--- src/rtl/pipe_pkg.sv ---
// Shared definitions for the pipeline hazard unit: forwarding select
// encodings and the default register address width.
package pipe_pkg;

  localparam logic [1:0] FWD_RF  = 2'b00;
  localparam logic [1:0] FWD_WB  = 2'b01;
  localparam logic [1:0] FWD_MEM = 2'b10;

  localparam int REG_AW_DFLT = 5;

endpackage

--- src/rtl/long_op_scoreboard.sv ---
// Busy tracker for the single long-latency functional unit (mul/div).
// Holds the destination of the op in flight and a down-counter that stays
// non-zero for LONG_LAT cycles after issue. match_o reports whether the ID
// instruction collides with it (RAW, WAW or structural); the caller gates it
// with busy_o and id_valid.
module long_op_scoreboard
  import pipe_pkg::*;
#(
  parameter int REG_AW   = REG_AW_DFLT,
  parameter int LONG_LAT = 4
) (
  input  logic              clk,
  input  logic              rst,
  input  logic              issue_i,
  input  logic [REG_AW-1:0] issue_addr_i,
  input  logic              id_uses_rs_i,
  input  logic              id_uses_rt_i,
  input  logic              id_is_long_i,
  input  logic [REG_AW-1:0] id_rs_i,
  input  logic [REG_AW-1:0] id_rt_i,
  input  logic [REG_AW-1:0] id_wr_addr_i,
  output logic              busy_o,
  output logic              match_o
);

  localparam int CNT_W = $clog2(LONG_LAT + 1);

  logic [CNT_W-1:0]  cnt_q, cnt_d;
  logic [REG_AW-1:0] busy_addr_q, busy_addr_d;
  logic              addr_hit;

  // Next state: a new issue reloads the counter, otherwise count down to zero.
  always_comb begin
    cnt_d       = cnt_q;
    busy_addr_d = busy_addr_q;
    if (issue_i) begin
      cnt_d       = CNT_W'(LONG_LAT);
      busy_addr_d = issue_addr_i;
    end else if (cnt_q != '0) begin
      cnt_d = cnt_q - CNT_W'(1);
    end
  end

  // State register with synchronous reset; a reset abandons any op in flight.
  always_ff @(posedge clk) begin
    if (rst) begin
      cnt_q       <= '0;
      busy_addr_q <= '0;
    end else begin
      cnt_q       <= cnt_d;
      busy_addr_q <= busy_addr_d;
    end
  end

  assign busy_o = (cnt_q != '0);

  // r0 never carries a real dependency, but a second long op always waits.
  assign addr_hit = (busy_addr_q != '0) &&
                    ((id_uses_rs_i && (id_rs_i == busy_addr_q)) ||
                     (id_uses_rt_i && (id_rt_i == busy_addr_q)) ||
                     (id_wr_addr_i == busy_addr_q));
  assign match_o  = addr_hit || id_is_long_i;

endmodule

--- src/rtl/pipe_hazard_unit.sv ---
// Hazard, forwarding and long-op scoreboard control for the 5-stage pipeline.
// Optional build macro HAZARD_PERF_EN adds saturating stall/flush counters;
// without it the perf outputs are tied to zero.
module pipe_hazard_unit
  import pipe_pkg::*;
#(
  parameter int DATA_W   = 32,
  parameter int REG_AW   = REG_AW_DFLT,
  parameter int LONG_LAT = 4,
  parameter int PERF_W   = 16
) (
  input  logic              clk,
  input  logic              rst,
  input  logic              id_valid,
  input  logic              id_uses_rs,
  input  logic              id_uses_rt,
  input  logic              id_is_long,
  input  logic [REG_AW-1:0] id_rs,
  input  logic [REG_AW-1:0] id_rt,
  input  logic [REG_AW-1:0] id_wr_addr,
  input  logic              ex_valid,
  input  logic              ex_wr_en,
  input  logic              ex_is_load,
  input  logic [REG_AW-1:0] ex_rs,
  input  logic [REG_AW-1:0] ex_rt,
  input  logic [REG_AW-1:0] ex_wr_addr,
  input  logic [DATA_W-1:0] ex_rdata1,
  input  logic [DATA_W-1:0] ex_rdata2,
  input  logic              br_taken,
  input  logic              mem_valid,
  input  logic              mem_wr_en,
  input  logic              mem_is_load,
  input  logic [REG_AW-1:0] mem_wr_addr,
  input  logic [DATA_W-1:0] mem_result,
  input  logic              wb_valid,
  input  logic              wb_wr_en,
  input  logic [REG_AW-1:0] wb_wr_addr,
  input  logic [DATA_W-1:0] wb_data,
  output logic              pc_write,
  output logic              ifid_write,
  output logic              idex_bubble,
  output logic              flush_ifid,
  output logic              long_issue,
  output logic [1:0]        fwd_a_sel,
  output logic [1:0]        fwd_b_sel,
  output logic [DATA_W-1:0] ex_opnd_a,
  output logic [DATA_W-1:0] ex_opnd_b,
  output logic [PERF_W-1:0] perf_stall_cnt,
  output logic [PERF_W-1:0] perf_flush_cnt
);

  logic mem_fwd_ok, wb_fwd_ok;
  logic mem_hit_a, mem_hit_b, wb_hit_a, wb_hit_b;
  logic load_use, sb_busy, sb_match, long_stall, stall;

  // A load result is not ready in MEM, so only ALU results forward from there.
  assign mem_fwd_ok = mem_valid && mem_wr_en && !mem_is_load;
  assign wb_fwd_ok  = wb_valid && wb_wr_en;

  assign mem_hit_a = mem_fwd_ok && (ex_rs != '0) && (mem_wr_addr == ex_rs);
  assign mem_hit_b = mem_fwd_ok && (ex_rt != '0) && (mem_wr_addr == ex_rt);
  assign wb_hit_a  = wb_fwd_ok  && (ex_rs != '0) && (wb_wr_addr  == ex_rs);
  assign wb_hit_b  = wb_fwd_ok  && (ex_rt != '0) && (wb_wr_addr  == ex_rt);

  // Operand muxes: the younger MEM result wins over WB.
  always_comb begin
    fwd_a_sel = FWD_RF;
    ex_opnd_a = ex_rdata1;
    fwd_b_sel = FWD_RF;
    ex_opnd_b = ex_rdata2;
    if (mem_hit_a) begin
      fwd_a_sel = FWD_MEM;
      ex_opnd_a = mem_result;
    end else if (wb_hit_a) begin
      fwd_a_sel = FWD_WB;
      ex_opnd_a = wb_data;
    end
    if (mem_hit_b) begin
      fwd_b_sel = FWD_MEM;
      ex_opnd_b = mem_result;
    end else if (wb_hit_b) begin
      fwd_b_sel = FWD_WB;
      ex_opnd_b = wb_data;
    end
  end

  assign load_use = id_valid && ex_valid && ex_is_load && ex_wr_en &&
                    (ex_wr_addr != '0) &&
                    ((id_uses_rs && (id_rs == ex_wr_addr)) ||
                     (id_uses_rt && (id_rt == ex_wr_addr)));

  long_op_scoreboard #(
    .REG_AW   (REG_AW),
    .LONG_LAT (LONG_LAT)
  ) u_sb (
    .clk          (clk),
    .rst          (rst),
    .issue_i      (long_issue),
    .issue_addr_i (id_wr_addr),
    .id_uses_rs_i (id_uses_rs),
    .id_uses_rt_i (id_uses_rt),
    .id_is_long_i (id_is_long),
    .id_rs_i      (id_rs),
    .id_rt_i      (id_rt),
    .id_wr_addr_i (id_wr_addr),
    .busy_o       (sb_busy),
    .match_o      (sb_match)
  );

  assign long_stall = sb_busy && id_valid && sb_match;
  assign stall      = load_use || long_stall;
  // A redirect kills the ID instruction, so a long op there must not start.
  assign long_issue = id_valid && id_is_long && !stall && !br_taken;

  // Pipeline register controls: a taken branch overrides any stall.
  always_comb begin
    pc_write    = 1'b1;
    ifid_write  = 1'b1;
    idex_bubble = 1'b0;
    flush_ifid  = 1'b0;
    if (br_taken) begin
      flush_ifid  = 1'b1;
      idex_bubble = 1'b1;
    end else if (stall) begin
      pc_write    = 1'b0;
      ifid_write  = 1'b0;
      idex_bubble = 1'b1;
    end
  end

`ifdef HAZARD_PERF_EN
  localparam logic [PERF_W-1:0] PERF_MAX = '1;

  logic [PERF_W-1:0] stall_cnt_q, stall_cnt_d;
  logic [PERF_W-1:0] flush_cnt_q, flush_cnt_d;

  // Saturating counters: a pegged counter reads as "at least this many".
  always_comb begin
    stall_cnt_d = stall_cnt_q;
    flush_cnt_d = flush_cnt_q;
    if (stall && !br_taken && (stall_cnt_q != PERF_MAX))
      stall_cnt_d = stall_cnt_q + PERF_W'(1);
    if (br_taken && (flush_cnt_q != PERF_MAX))
      flush_cnt_d = flush_cnt_q + PERF_W'(1);
  end

  // Counter registers, cleared by reset.
  always_ff @(posedge clk) begin
    if (rst) begin
      stall_cnt_q <= '0;
      flush_cnt_q <= '0;
    end else begin
      stall_cnt_q <= stall_cnt_d;
      flush_cnt_q <= flush_cnt_d;
    end
  end

  assign perf_stall_cnt = stall_cnt_q;
  assign perf_flush_cnt = flush_cnt_q;
`else
  assign perf_stall_cnt = '0;
  assign perf_flush_cnt = '0;
`endif

endmodule
--- config.mk ---
export PLATFORM = ihp-sg13g2
export DESIGN_NAME = pipe_hazard_unit
export DESIGN_NICKNAME = d
export VERILOG_FILES = /design/src/rtl/pipe_pkg.sv /design/src/rtl/long_op_scoreboard.sv /design/src/rtl/pipe_hazard_unit.sv
export SDC_FILE = /design/constraint.sdc
export NUM_CORES = 1
export LEC_CHECK = 0
export ABC_AREA = 1
export BUFFER_PORTS_ARGS = -buffer_cell sg13g2_buf_4
export CAP_MARGIN = 20
export CORE_MARGIN = 25
export CORE_UTILIZATION = 39
export DETAILED_ROUTE_END_ITERATION = 10
export GPL_ROUTABILITY_DRIVEN = 0
export PLACE_DENSITY = 0.81
export SETUP_SLACK_MARGIN = 0.05
export SYNTH_ARGS = -nofsm -noshare
export SYNTH_HDL_FRONTEND = slang
export SYNTH_HIERARCHICAL = 1
export SYNTH_SLANG_ARGS = --single-unit
--- constraint.sdc ---
create_clock -name clk -period 1.3 [get_ports clk]
set_clock_uncertainty 0.15 [all_clocks]
set_input_delay 0.065 -clock clk [delete_from_list [all_inputs] [get_ports clk]]
set_output_delay 0.065 -clock clk [all_outputs]
set_load 0.1 [all_outputs]
==> summary.md, run 1 <==
| Metric | Value |
|---|---|
| Outcome | `complete, but fails checks` |
| Failing checks | `setup timing` |
| Pre-CTS WS | `-157 ps` |
| Slew @ Worst Pin | `approximately 170 ps` |
| Final worst slack | `-523 ps` |
| Yosys warns | `4` |
| Multi-input gate area | `0.00478 mm2` |
| Post-Syn Instances | `about 610` |
| #FFs+latches synth | `8` |
| Iter 0 DRT Violations | `between 700 and 800` |
| DR WL/cell | `between 30 and 40 um` |
| First-pass GRT wire length | `between 40000 and 50000 um` |
| Antenna viol nets, final | `0` |
| Pwr Density | `190 mW/mm2` |
| Maximum fanout along the worst path | `7` |
| Die Span Y | `167 um` |
| Crit-path cells | `inv_2 -> nand2_1 -> nand2_1 -> nor2_1 -> nand3_1 -> nand3_1 -> nand2_1 -> nand2_1 -> nand3_1 -> nand3_1 -> nor2b_2 -> buf_2 -> inv_4 -> nand3_1 -> a21oi_1` |
| IO Count | `between 200 and 300` |
| Htree depth | `1` |
| Starting Density | `40.5%` |
| Critical path's slowest cell | `dfrbpq_2` |
| Final-layout fill cell count | `85` |
| CP Capture Type | `register` |
| Die width | `167 um` |
| Die area | `between 0.02 and 0.03 mm2` |
| Cell Rows | `30` |
| FF-to-FF path depth | `15` |
| Clock-pin slew on the worst setup and hold paths | `40 ps` |
| FF-to-FF setup slack | `-520 ps` |
| Kind of critical path | `register to register` |
| Yosys cell types | `26` |
| CTS tree | `done` |
| Antenna Cells | `0` |
| Pin count of the biggest net entering global routing | `9` |
| R2r startpoint | `u_sb/busy_addr_q[1]` |
| Max Slew Vio Count | `0` |
| RR Endpoint | `u_sb/cnt_q[1]` |
| Drt drc | `0` |
| Slew headroom | `between 90% and 100%` |
| Placed cell areas | `between 0.009 and 0.01 mm2` |
| Num CTS Buffers | `3` |
| Layout cell share with drive strength beyond 1 | `between 50% and 60%` |
| Clk buf depth | `2` |
| Initial antenna violation count | `0` |
| Final period util | `140%` |
| GR Overflow Total | `0` |
| Register Area | `roughly 400 um2` |
| Post-Route WL | `approximately 38000 um` |
| Mean Syn Cell Area | `~9 um2` |
| TAP cells | `0` |
| Vias in the first global route | `roughly 5.3k` |
| Cell Int Power | `approximately 1.3 mW` |
| Worst-skew pair later-pin latency | `~170 ps` |
| Port buffer count | `approximately 260` |
| Max-fanout violation count | `0` |
| Tot Pwr | `2.46 mW` |
| HP Class | `register to register` |
| NumNets Final | `1140` |
| Synthesized area | `0.00533 mm2` |
| Clock Sinks | `8` |
| CP Launch Type | `register` |
| Clock root cell | `buf_4` |
| Sequential Power Share | `around 15%` |
| Final setup TNS | `-9450 ps` |
| Core box area | `approximately 0.013 mm2` |
| CP most frequent cell | `nand3_1` |
| Gr usage total | `14.4%` |
| Sw Share | `49.2%` |
| Max-Cap Viols | `0` |
| Final worst path period need | `1820 ps` |
| P&R area growth vs syn | `143%` |
| Origin of the worst setup path | `u_sb/busy_addr_q[1]` |
| CP max stage delay | `between 200 and 300 ps` |
| Critical Path RT | `1180 ps` |
| Worst Setup EP | `u_sb/cnt_q[1]` |
| NetSw | `between 1 and 1.5 mW` |
| Vias | `~6.2k` |
| Detailed Routing Iterations Pass 1 | `5` |
| Routed vias/inst | `around 6.5` |
| Post-layout instance area | `around 0.013 mm2` |
| IR drop worst, VDD | `between 3000 and 4000 uV` |
| Hpwl dp | `around 23000 um` |
| RSZ-0062 raised after global routing | `true` |
| Final setup vio count | `75` |
| Post-synthesis sequential area ratio | `~7.4%` |
| WP data arrival | `around 1700 ps` |
| Clock Power Share | `~6.6%` |
| Final Hold Vio Count | `0` |
| Comb pwr share | `78.4%` |
| Max Freq | `about 550 MHz` |
| Leakage | `around 270 nW` |
## Yosys cell counts
| master | count | area share [%] |
|---|---|---|
| a21oi_1 | 42 | 7.1 |
| a22oi_1 | 1 | 0.20 |
| buf_1 | 43 | 5.9 |
| buf_2 | 14 | 2.4 |
| buf_4 | 9 | 2.5 |
| buf_8 | 1 | 0.44 |
| dfrbpq_1 | 8 | 7.4 |
| inv_1 | 56 | 5.7 |
| inv_2 | 2 | 0.27 |
| inv_4 | 3 | 0.61 |
| nand2_1 | 147 | 20 |
| nand2_2 | 1 | 0.20 |
| nand2b_1 | 37 | 6.3 |
| nand3_1 | 74 | 13 |
| nand4_1 | 1 | 0.20 |
| nor2_1 | 116 | 16 |
| nor2_2 | 1 | 0.20 |
| nor2b_1 | 3 | 0.51 |
| nor3_1 | 7 | 1.2 |
| nor3_2 | 1 | 0.31 |
| o21ai_1 | 8 | 1.4 |
| or2_1 | 1 | 0.17 |
| tiehi | 1 | 0.14 |
| tielo | 1 | 0.14 |
| xnor2_1 | 17 | 4.6 |
| xor2_1 | 14 | 3.8 |
## per-layer routing
layer | routed length, um | vias to the layer above | track usage (%)
Metal1 | - | 2530 | -
Metal2 | 17600 | 2995 | 38.9
Metal3 | 14300 | 670 | 19.9
Metal4 | 5730 | 6 | 0.968
Metal5 | 59 | - | 0
## metrics by stage
step	util (%)	hold slack, ps	std cells
after detailed placement	75.8	53.1	916
after global routing	98.4	149	956
after global placement	75.7	46.5	915
after floorplan	-	-32.3	647
after CTS	91.9	133	948
final	98.4	141	956
## power by group through the flow
stage / combinational [mW] / clock, mW / sequential (mW)
6_report: 1.93 / 0.162 / 0.370
3_5_place_dp: 1.50 / 0 / 0.372
3_3_place_gp: 1.48 / 0 / 0.371
4_1_cts: 1.75 / 0.152 / 0.368
2_1_floorplan: 0.933 / 0 / 0.369
5_1_grt: 1.99 / 0.170 / 0.371
## sequential cells by signal, indices dropped and copies added, names as in the netlist
signal	cells
u_sb/busy_addr_q	5
u_sb/cnt_q	3
## cells in the final DEF (no fill, tap or decap)
master,count
buf_4,181
buf_8,108
nor2_2,92
nand2_1,80
nand3_1,74
nand2_2,68
inv_1,49
buf_1,40
nand2b_1,36
a21oi_2,34
tielo,32
buf_16,31
nor2_1,25
xnor2_1,17
xor2_1,14
buf_2,10
o21ai_1,8
a21oi_1,8
tiehi,8
nor3_2,6
inv_4,6
dlygate4sd3_1,6
dfrbpq_2,5
inv_2,4
dfrbpq_1,3
inv_16,2
nor2b_1,2
nor3_1,2
a22oi_1,1
nand2b_2,1
nand4_1,1
nor2b_2,1
or2_1,1
## worst max-delay path, delay by kind of cell, from the launching register on
family,cells,cell delay (ps)
AOI/OAI and AO/OA,1,110
buffers and inverters,3,200
and+or+nand+nor,11,970
DFF,1,250
## cell type report
| class | instances | share of cell area, % |
|---|---|---|
| clock buffers | 4 | 0.392 |
| inverters | 61 | 3.32 |
| multi-input cells | 471 | 36.9 |
| flip-flops and latches | 8 | 3.09 |
| tie cells | 40 | 2.24 |
| repair buffers | 372 | 54.1 |
## cell families after synthesis
family / Yosys count / synth area share, %
other cells: 2 / 0.272
buf+inv: 128 / 17.7
compound gates: 51 / 8.71
simple gates: 389 / 57.5
xor+xnor: 31 / 8.44
flops: 8 / 7.35
## repair_timing
action                                  4_1_cts  5_1_grt
setup buffers                                23        9
hold buffers                                  6        0
hold endpoints to repair                      6        0
endpoints found under the setup margin       80       80
resized for setup                           217      118
pin swaps                                    72       77
cloned                                        0        0
## worst min path at each step
| stage | startpoint | end | slack (ps) | depth (start not counted) |
|---|---|---|---|---|
| finish | u_sb/cnt_q[0] | u_sb/cnt_q[0] | 140 | 1 |
| global route | u_sb/cnt_q[0] | u_sb/cnt_q[0] | 150 | 1 |
| CTS | u_sb/cnt_q[0] | u_sb/cnt_q[0] | 130 | 1 |
| detailed placement | rst | u_sb/cnt_q[2] | 50 | 2 |
| global placement | rst | u_sb/cnt_q[2] | 50 | 2 |
| floorplan | rst | u_sb/cnt_q[2] | -30 | 1 |
Note: power is estimated with default switching activity, not from simulation.
==> run 2, diff against run 1 <==
Settings changed: BUFFER_PORTS_ARGS -buffer_cell sg13g2_buf_4 to unset, CORE_UTILIZATION 39 to 49, DONT_BUFFER_PORTS set to 1, PLACE_DENSITY 0.81 to 0.66.
==> summary.md, run 2 (synthesized netlist as in run 1, its figures left out) <==
| Metric | Value |
|---|---|
| Clk buf depth | `2 (unchanged)` |
| CP Launch Type | `register` |
| Gr usage total | `13.7% (-0.71 points)` |
| Clock-pin slew on the worst setup and hold paths | `40 ps (about the same)` |
| Final worst path period need | `1690 ps (-135 ps)` |
| Layout cell share with drive strength beyond 1 | `39.1% (-18 points)` |
| Die area | `0.0238 mm2 (-15%)` |
| Multi-input gate area | `0.00458 mm2 (-4.2%)` |
| CP Capture Type | `primary output` |
| Initial antenna violation count | `0 (unchanged)` |
| Final worst slack | `-388 ps (+135 ps)` |
| Port buffer count | `0 (-100%)` |
| Post-Route WL | `31100 um (-18%)` |
| Slew headroom | `82.5% (-11 points)` |
| Leakage | `205 nW (-24%)` |
| Final-layout fill cell count | `240 (+180%)` |
| Commonest non-fill, non-tap cells in the layout | `102 x nand2_1, 74 x nand3_1, 66 x buf_8` |
| Critical path's slowest cell | `dfrbpq_2` |
| Worst-skew pair later-pin latency | `170 ps (about the same)` |
| Hpwl dp | `20600 um (-10%)` |
| Crit-path cells | `buf_2 -> xor2_1 -> nor2_1 -> nand3_1 -> nand3_1 -> nand2_2 -> nand2_2 -> nand3_1 -> nand3_1 -> nor2b_2 -> buf_2 -> buf_16` |
| Drt drc | `0 (unchanged)` |
| Core box area | `0.0106 mm2 (-20%)` |
| Max Freq | `592 MHz (+8.0%)` |
| GR Overflow Total | `0 (unchanged)` |
| IO Count | `288 (unchanged)` |
| Vias in the first global route | `4263 (-20%)` |
| Final Hold Vio Count | `8 (+8)` |
| Starting Density | `50.4% (+9.9 points)` |
| Clock Sinks | `8 (unchanged)` |
| TAP cells | `0 (unchanged)` |
| DR WL/cell | `40.9 um (+3.5%)` |
| CP max stage delay | `210 ps (-40 ps)` |
| CTS tree | `done` |
| First-pass GRT wire length | `35500 um (-21%)` |
| Pre-CTS WS | `-170 ps (-13.5 ps)` |
| Most common cell after layout, fill and taps aside | `nand2_1` |
| Register Area | `401 um2 (unchanged)` |
| Detailed Routing Iterations Pass 1 | `5 (unchanged)` |
| Hold Buf Count CTS | `6 (unchanged)` |
| Slew @ Worst Pin | `438 ps (+266 ps)` |
| Biggest regs | `u_sb/busy_addr_q: 5 flops, u_sb/cnt_q: 3 flops` |
| Antenna Cells | `0 (unchanged)` |
| Max-Cap Viols | `0 (unchanged)` |
| RSZ-0062 raised after global routing | `true` |
| WHS | `-200 ps (-341 ps)` |
| Routed vias/inst | `6.84 (+5.5%)` |
| Final period util | `130% (-10 points)` |
| Vias | `5214 (-16%)` |
| Die Span Y | `154 um (-7.6%)` |
| IR drop worst, VDD | `2350 uV (-35%)` |
| Final setup vio count | `50 (-33%)` |
| Largest register FFs | `5 (unchanged)` |
| Cell Rows | `27 (-10%)` |
| HP Class | `input pin to register` |
| Maximum fanout along the worst path | `4 (-3)` |
| Final setup TNS | `-5610 ps (+3840 ps)` |
| Critical Path RT | `1090 ps (-90 ps)` |
| Outcome | `complete, but fails checks` |
| Kind of critical path | `register to primary output` |
| WP data arrival | `1470 ps (-240 ps)` |
| NumNets Final | `946 (-17%)` |
| Num CTS Buffers | `3 (unchanged)` |
| Max-fanout violation count | `0 (unchanged)` |
| Top reg by flops | `u_sb/busy_addr_q` |
| Failing checks | `hold timing, setup timing` |
| Htree depth | `1 (unchanged)` |
| Die width | `154 um (-7.6%)` |
| Clock root cell | `buf_4` |
| Antenna viol nets, final | `0 (unchanged)` |
| Tot Pwr | `2.10 mW (-15%)` |
| Pin count of the biggest net entering global routing | `9 (unchanged)` |
| P&R area growth vs syn | `86.1%` |
| Iter 0 DRT Violations | `721 (-9.5%)` |
| Pwr Density | `212 mW/mm2 (+11%)` |
| CP most frequent cell | `nand3_1` |
| Max Slew Vio Count | `0 (unchanged)` |
run 2: path summary, 6_finish.rpt:
| check | cells past startpoint | slack (ps) | to | startpoint |
|---|---|---|---|---|
| max | 12 | -390 | long_issue | u_sb/busy_addr_q[2] |
| min | 1 | -200 | u_sb/cnt_q[2] | rst |
| max reg2reg | 14 | -370 | u_sb/busy_addr_q[3] | u_sb/busy_addr_q[2] |
| min reg2reg | 1 | 130 | u_sb/cnt_q[0] | u_sb/cnt_q[0] |
run 2: critical path: cells and delay by family, from the launching register on:
family	cells	cell delay, ps
flops	1	210
buf+inv	3	310
xor+xnor	1	120
simple gates	8	660
run 2: per-layer routing:
metal | routed length, um | part of all wire, % | vias to the layer above | global-route usage [%]
Metal5 | 234 | 0.75 | - | 0
Metal4 | 4460 | 14 | 31 | 1.63
Metal2 | 14200 | 45 | 2446 | 34.4
Metal3 | 12300 | 39 | 618 | 20.5
Metal1 | - | - | 2119 | -
run 2: per-stage QoR:
step / util, % / instance area [um2] / instances
after detailed placement: 80.5 / 8520 / 718
after CTS: 85.2 / 9020 / 740
final: 93.7 / 9920 / 762
after floorplan: - / 5930 / 647
after global placement: 80.5 / 8510 / 717
after global routing: 93.7 / 9920 / 762
run 2: cell type report:
type	count	area share, %
multi-input cells	471	46.2
inverters	61	3.86
flip-flops and latches	8	4.04
repair buffers	178	42.5
tie cells	40	2.93
clock buffers	4	0.512
run 2: where the power goes:
group	switching [mW]	internal, mW	total (mW)
logic	0.999	0.573	1.57
clock network	0.0646	0.0932	0.158
registers	0.0110	0.356	0.367
run 2: repair_timing:
| item | 4_1_cts | 5_1_grt |
|---|---|---|
| setup buffers | 12 | 24 |
| endpoints found under the hold margin | 9 | 8 |
| resized for setup | 39 | 124 |
| gates cloned | 0 | 0 |
| endpoints found under the setup margin | 69 | 78 |
| pin swaps | 20 | 68 |
==> run 3, diff against run 2 <==
Settings changed: TNS_END_PERCENT set to 5.
==> summary.md, run 3 (synthesized netlist as in run 1, its figures left out) <==
| Metric | Value |
|---|---|
| Final worst path period need | `1620 ps (-71.5 ps)` |
| Layout cell share with drive strength beyond 1 | `27.0% (-12 points)` |
| Top reg by flops | `u_sb/busy_addr_q` |
| Maximum fanout along the worst path | `5 (+1)` |
| Max-fanout violation count | `0 (unchanged)` |
| Pre-CTS WS | `-159 ps (+10.8 ps)` |
| Fin cells | `742 (-2.6%)` |
| Clock-pin slew on the worst setup and hold paths | `40 ps (about the same)` |
| IO Count | `288 (unchanged)` |
| Outcome | `complete, but fails checks` |
| Largest register FFs | `5 (unchanged)` |
| WP data arrival | `1510 ps (+40 ps)` |
| RSZ-0062 raised after global routing | `true` |
| DR WL/cell | `33.4 um (-18%)` |
| CP Launch Type | `register` |
| NumNets Final | `926 (-2.1%)` |
| Die width | `154 um (unchanged)` |
| Antenna Cells | `0 (unchanged)` |
| Most common cell after layout, fill and taps aside | `nand2_1` |
| Kind of critical path | `register to register` |
| HP Class | `input pin to register` |
| Starting Density | `50.4% (unchanged)` |
| TAP cells | `0 (unchanged)` |
| Initial antenna violation count | `0 (unchanged)` |
| Final Hold Vio Count | `0 (-8)` |
| Commonest non-fill, non-tap cells in the layout | `139 x nand2_1, 96 x nor2_1, 85 x buf_8` |
| Pin count of the biggest net entering global routing | `9 (unchanged)` |
| Max Freq | `619 MHz (+4.4%)` |
| CTS tree | `done` |
| Worst-skew pair later-pin latency | `170 ps (about the same)` |
| Final period util | `124% (-5.5 points)` |
| Routed vias/inst | `6.06 (-12%)` |
| Final-layout fill cell count | `487 (+100%)` |
| Final worst slack | `-316 ps (+71.5 ps)` |
| Clock root cell | `buf_4` |
| Slew headroom | `82.6% (+0.12 points)` |
| Clk buf depth | `2 (unchanged)` |
| GR Overflow Total | `0 (unchanged)` |
| Die area | `0.0238 mm2 (unchanged)` |
| Leakage | `236 nW (+15%)` |
| Post-layout util | `77.3% (-16 points)` |
| Drt drc | `0 (unchanged)` |
| Final setup vio count | `14 (-72%)` |
| Cell Rows | `27 (unchanged)` |
| Max Slew Vio Count | `0 (unchanged)` |
| Post-Route WL | `24800 um (-20%)` |
| Post-layout instance area | `0.00818 mm2 (-18%)` |
| Htree depth | `1 (unchanged)` |
| Vias in the first global route | `4137 (-3.0%)` |
| P&R area growth vs syn | `53.4%` |
| Slew @ Worst Pin | `435 ps (-2.90 ps)` |
| Placed cell areas | `0.00742 mm2 (-13%)` |
| Placed insts | `721 (+0.42%)` |
| Gr usage total | `12.8% (-0.87 points)` |
| Pwr Density | `230 mW/mm2 (+8.6%)` |
| First-pass GRT wire length | `33500 um (-5.4%)` |
| Antenna viol nets, final | `0 (unchanged)` |
| Die Span Y | `154 um (unchanged)` |
| Final setup TNS | `-3390 ps (+2220 ps)` |
| Num CTS Buffers | `3 (unchanged)` |
| Critical Path RT | `1190 ps (+100 ps)` |
| CP Capture Type | `register` |
| Clock Sinks | `8 (unchanged)` |
| Iter 0 DRT Violations | `491 (-32%)` |
| Max-Cap Viols | `0 (unchanged)` |
| Detailed Routing Iterations Pass 1 | `5 (unchanged)` |
| Core box area | `0.0106 mm2 (unchanged)` |
| Port buffer count | `0 (unchanged)` |
| Failing checks | `setup timing` |
| Hpwl dp | `20200 um (-2.1%)` |
| IR drop worst, VDD | `3470 uV (+48%)` |
| Biggest regs | `u_sb/busy_addr_q: 5 flops, u_sb/cnt_q: 3 flops` |
| Vias | `4493 (-14%)` |
run 3: changes by cell type in the layout (fill, tap and decap cells not counted), sizes merged:
cell / delta
dlygate4sd3: +1
buf: -21
run 3: routing by layer:
| layer | share of wire, % | wire length [um] | up-vias | track usage (%) |
|---|---|---|---|---|
| Metal1 | - | - | 2078 | - |
| Metal2 | 51 | 12500 | 2092 | 32.9 |
| Metal3 | 42 | 10300 | 321 | 18.9 |
| Metal4 | 7.6 | 1880 | 2 | 1.11 |
| Metal5 | 0.040 | 10 | - | 0 |
run 3: cell type report:
type / count / area, um2 / share of cell area (%)
clock buffers: 4 / 50.8 / 0.621
repair buffers: 158 / 2790 / 34.1
flip-flops and latches: 8 / 401 / 4.90
multi-input cells: 471 / 4280 / 52.4
tie cells: 40 / 290 / 3.55
inverters: 61 / 365 / 4.46
run 3: critical path: stages, from the launching register on:
cell	delay, ps
dfrbpq_2	230
xor2_1	140
nor2_1	70
nand3_1	50
nand3_1	100
nand2_1	50
nand2_1	60
nand3_1	60
nand3_1	120
nor2b_2	100
buf_1	100
buf_2	90
o21ai_1	90
a21oi_2	80
run 3: final timing paths:
check                                    startpoint  depth (start not counted)                   to  slack [ps]
worst min register to register        u_sb/cnt_q[0]                          1        u_sb/cnt_q[0]         120
worst max register to register  u_sb/busy_addr_q[1]                         13  u_sb/busy_addr_q[2]        -320
worst max-delay path            u_sb/busy_addr_q[1]                         13  u_sb/busy_addr_q[2]        -320
worst min-delay path                       id_valid                          6  u_sb/busy_addr_q[1]         120
run 3: report_power, final:
part	switching, mW	total, mW	internal [mW]
Clock	0.0660	0.159	0.0932
Sequential	0.0104	0.367	0.356
Combinational	0.920	1.35	0.432
run 3: repair_timing:
| item | 4_1_cts | 5_1_grt |
|---|---|---|
| setup buffers | 6 | 5 |
| hold buffers | 7 | 0 |
| setup endpoints to repair | 62 | 79 |
| pin swaps | 7 | 9 |
| endpoints found under the hold margin | 9 | 0 |
| resized for setup | 45 | 58 |
run 3: per-stage QoR:
step / hold slack (ps) / power (mW)
after floorplan: -32.3 / 1.27
after global placement: -28.7 / 1.60
after detailed placement: -27.0 / 1.62
after CTS: 93.9 / 1.83
after global routing: 124 / 1.94
final: 119 / 1.88
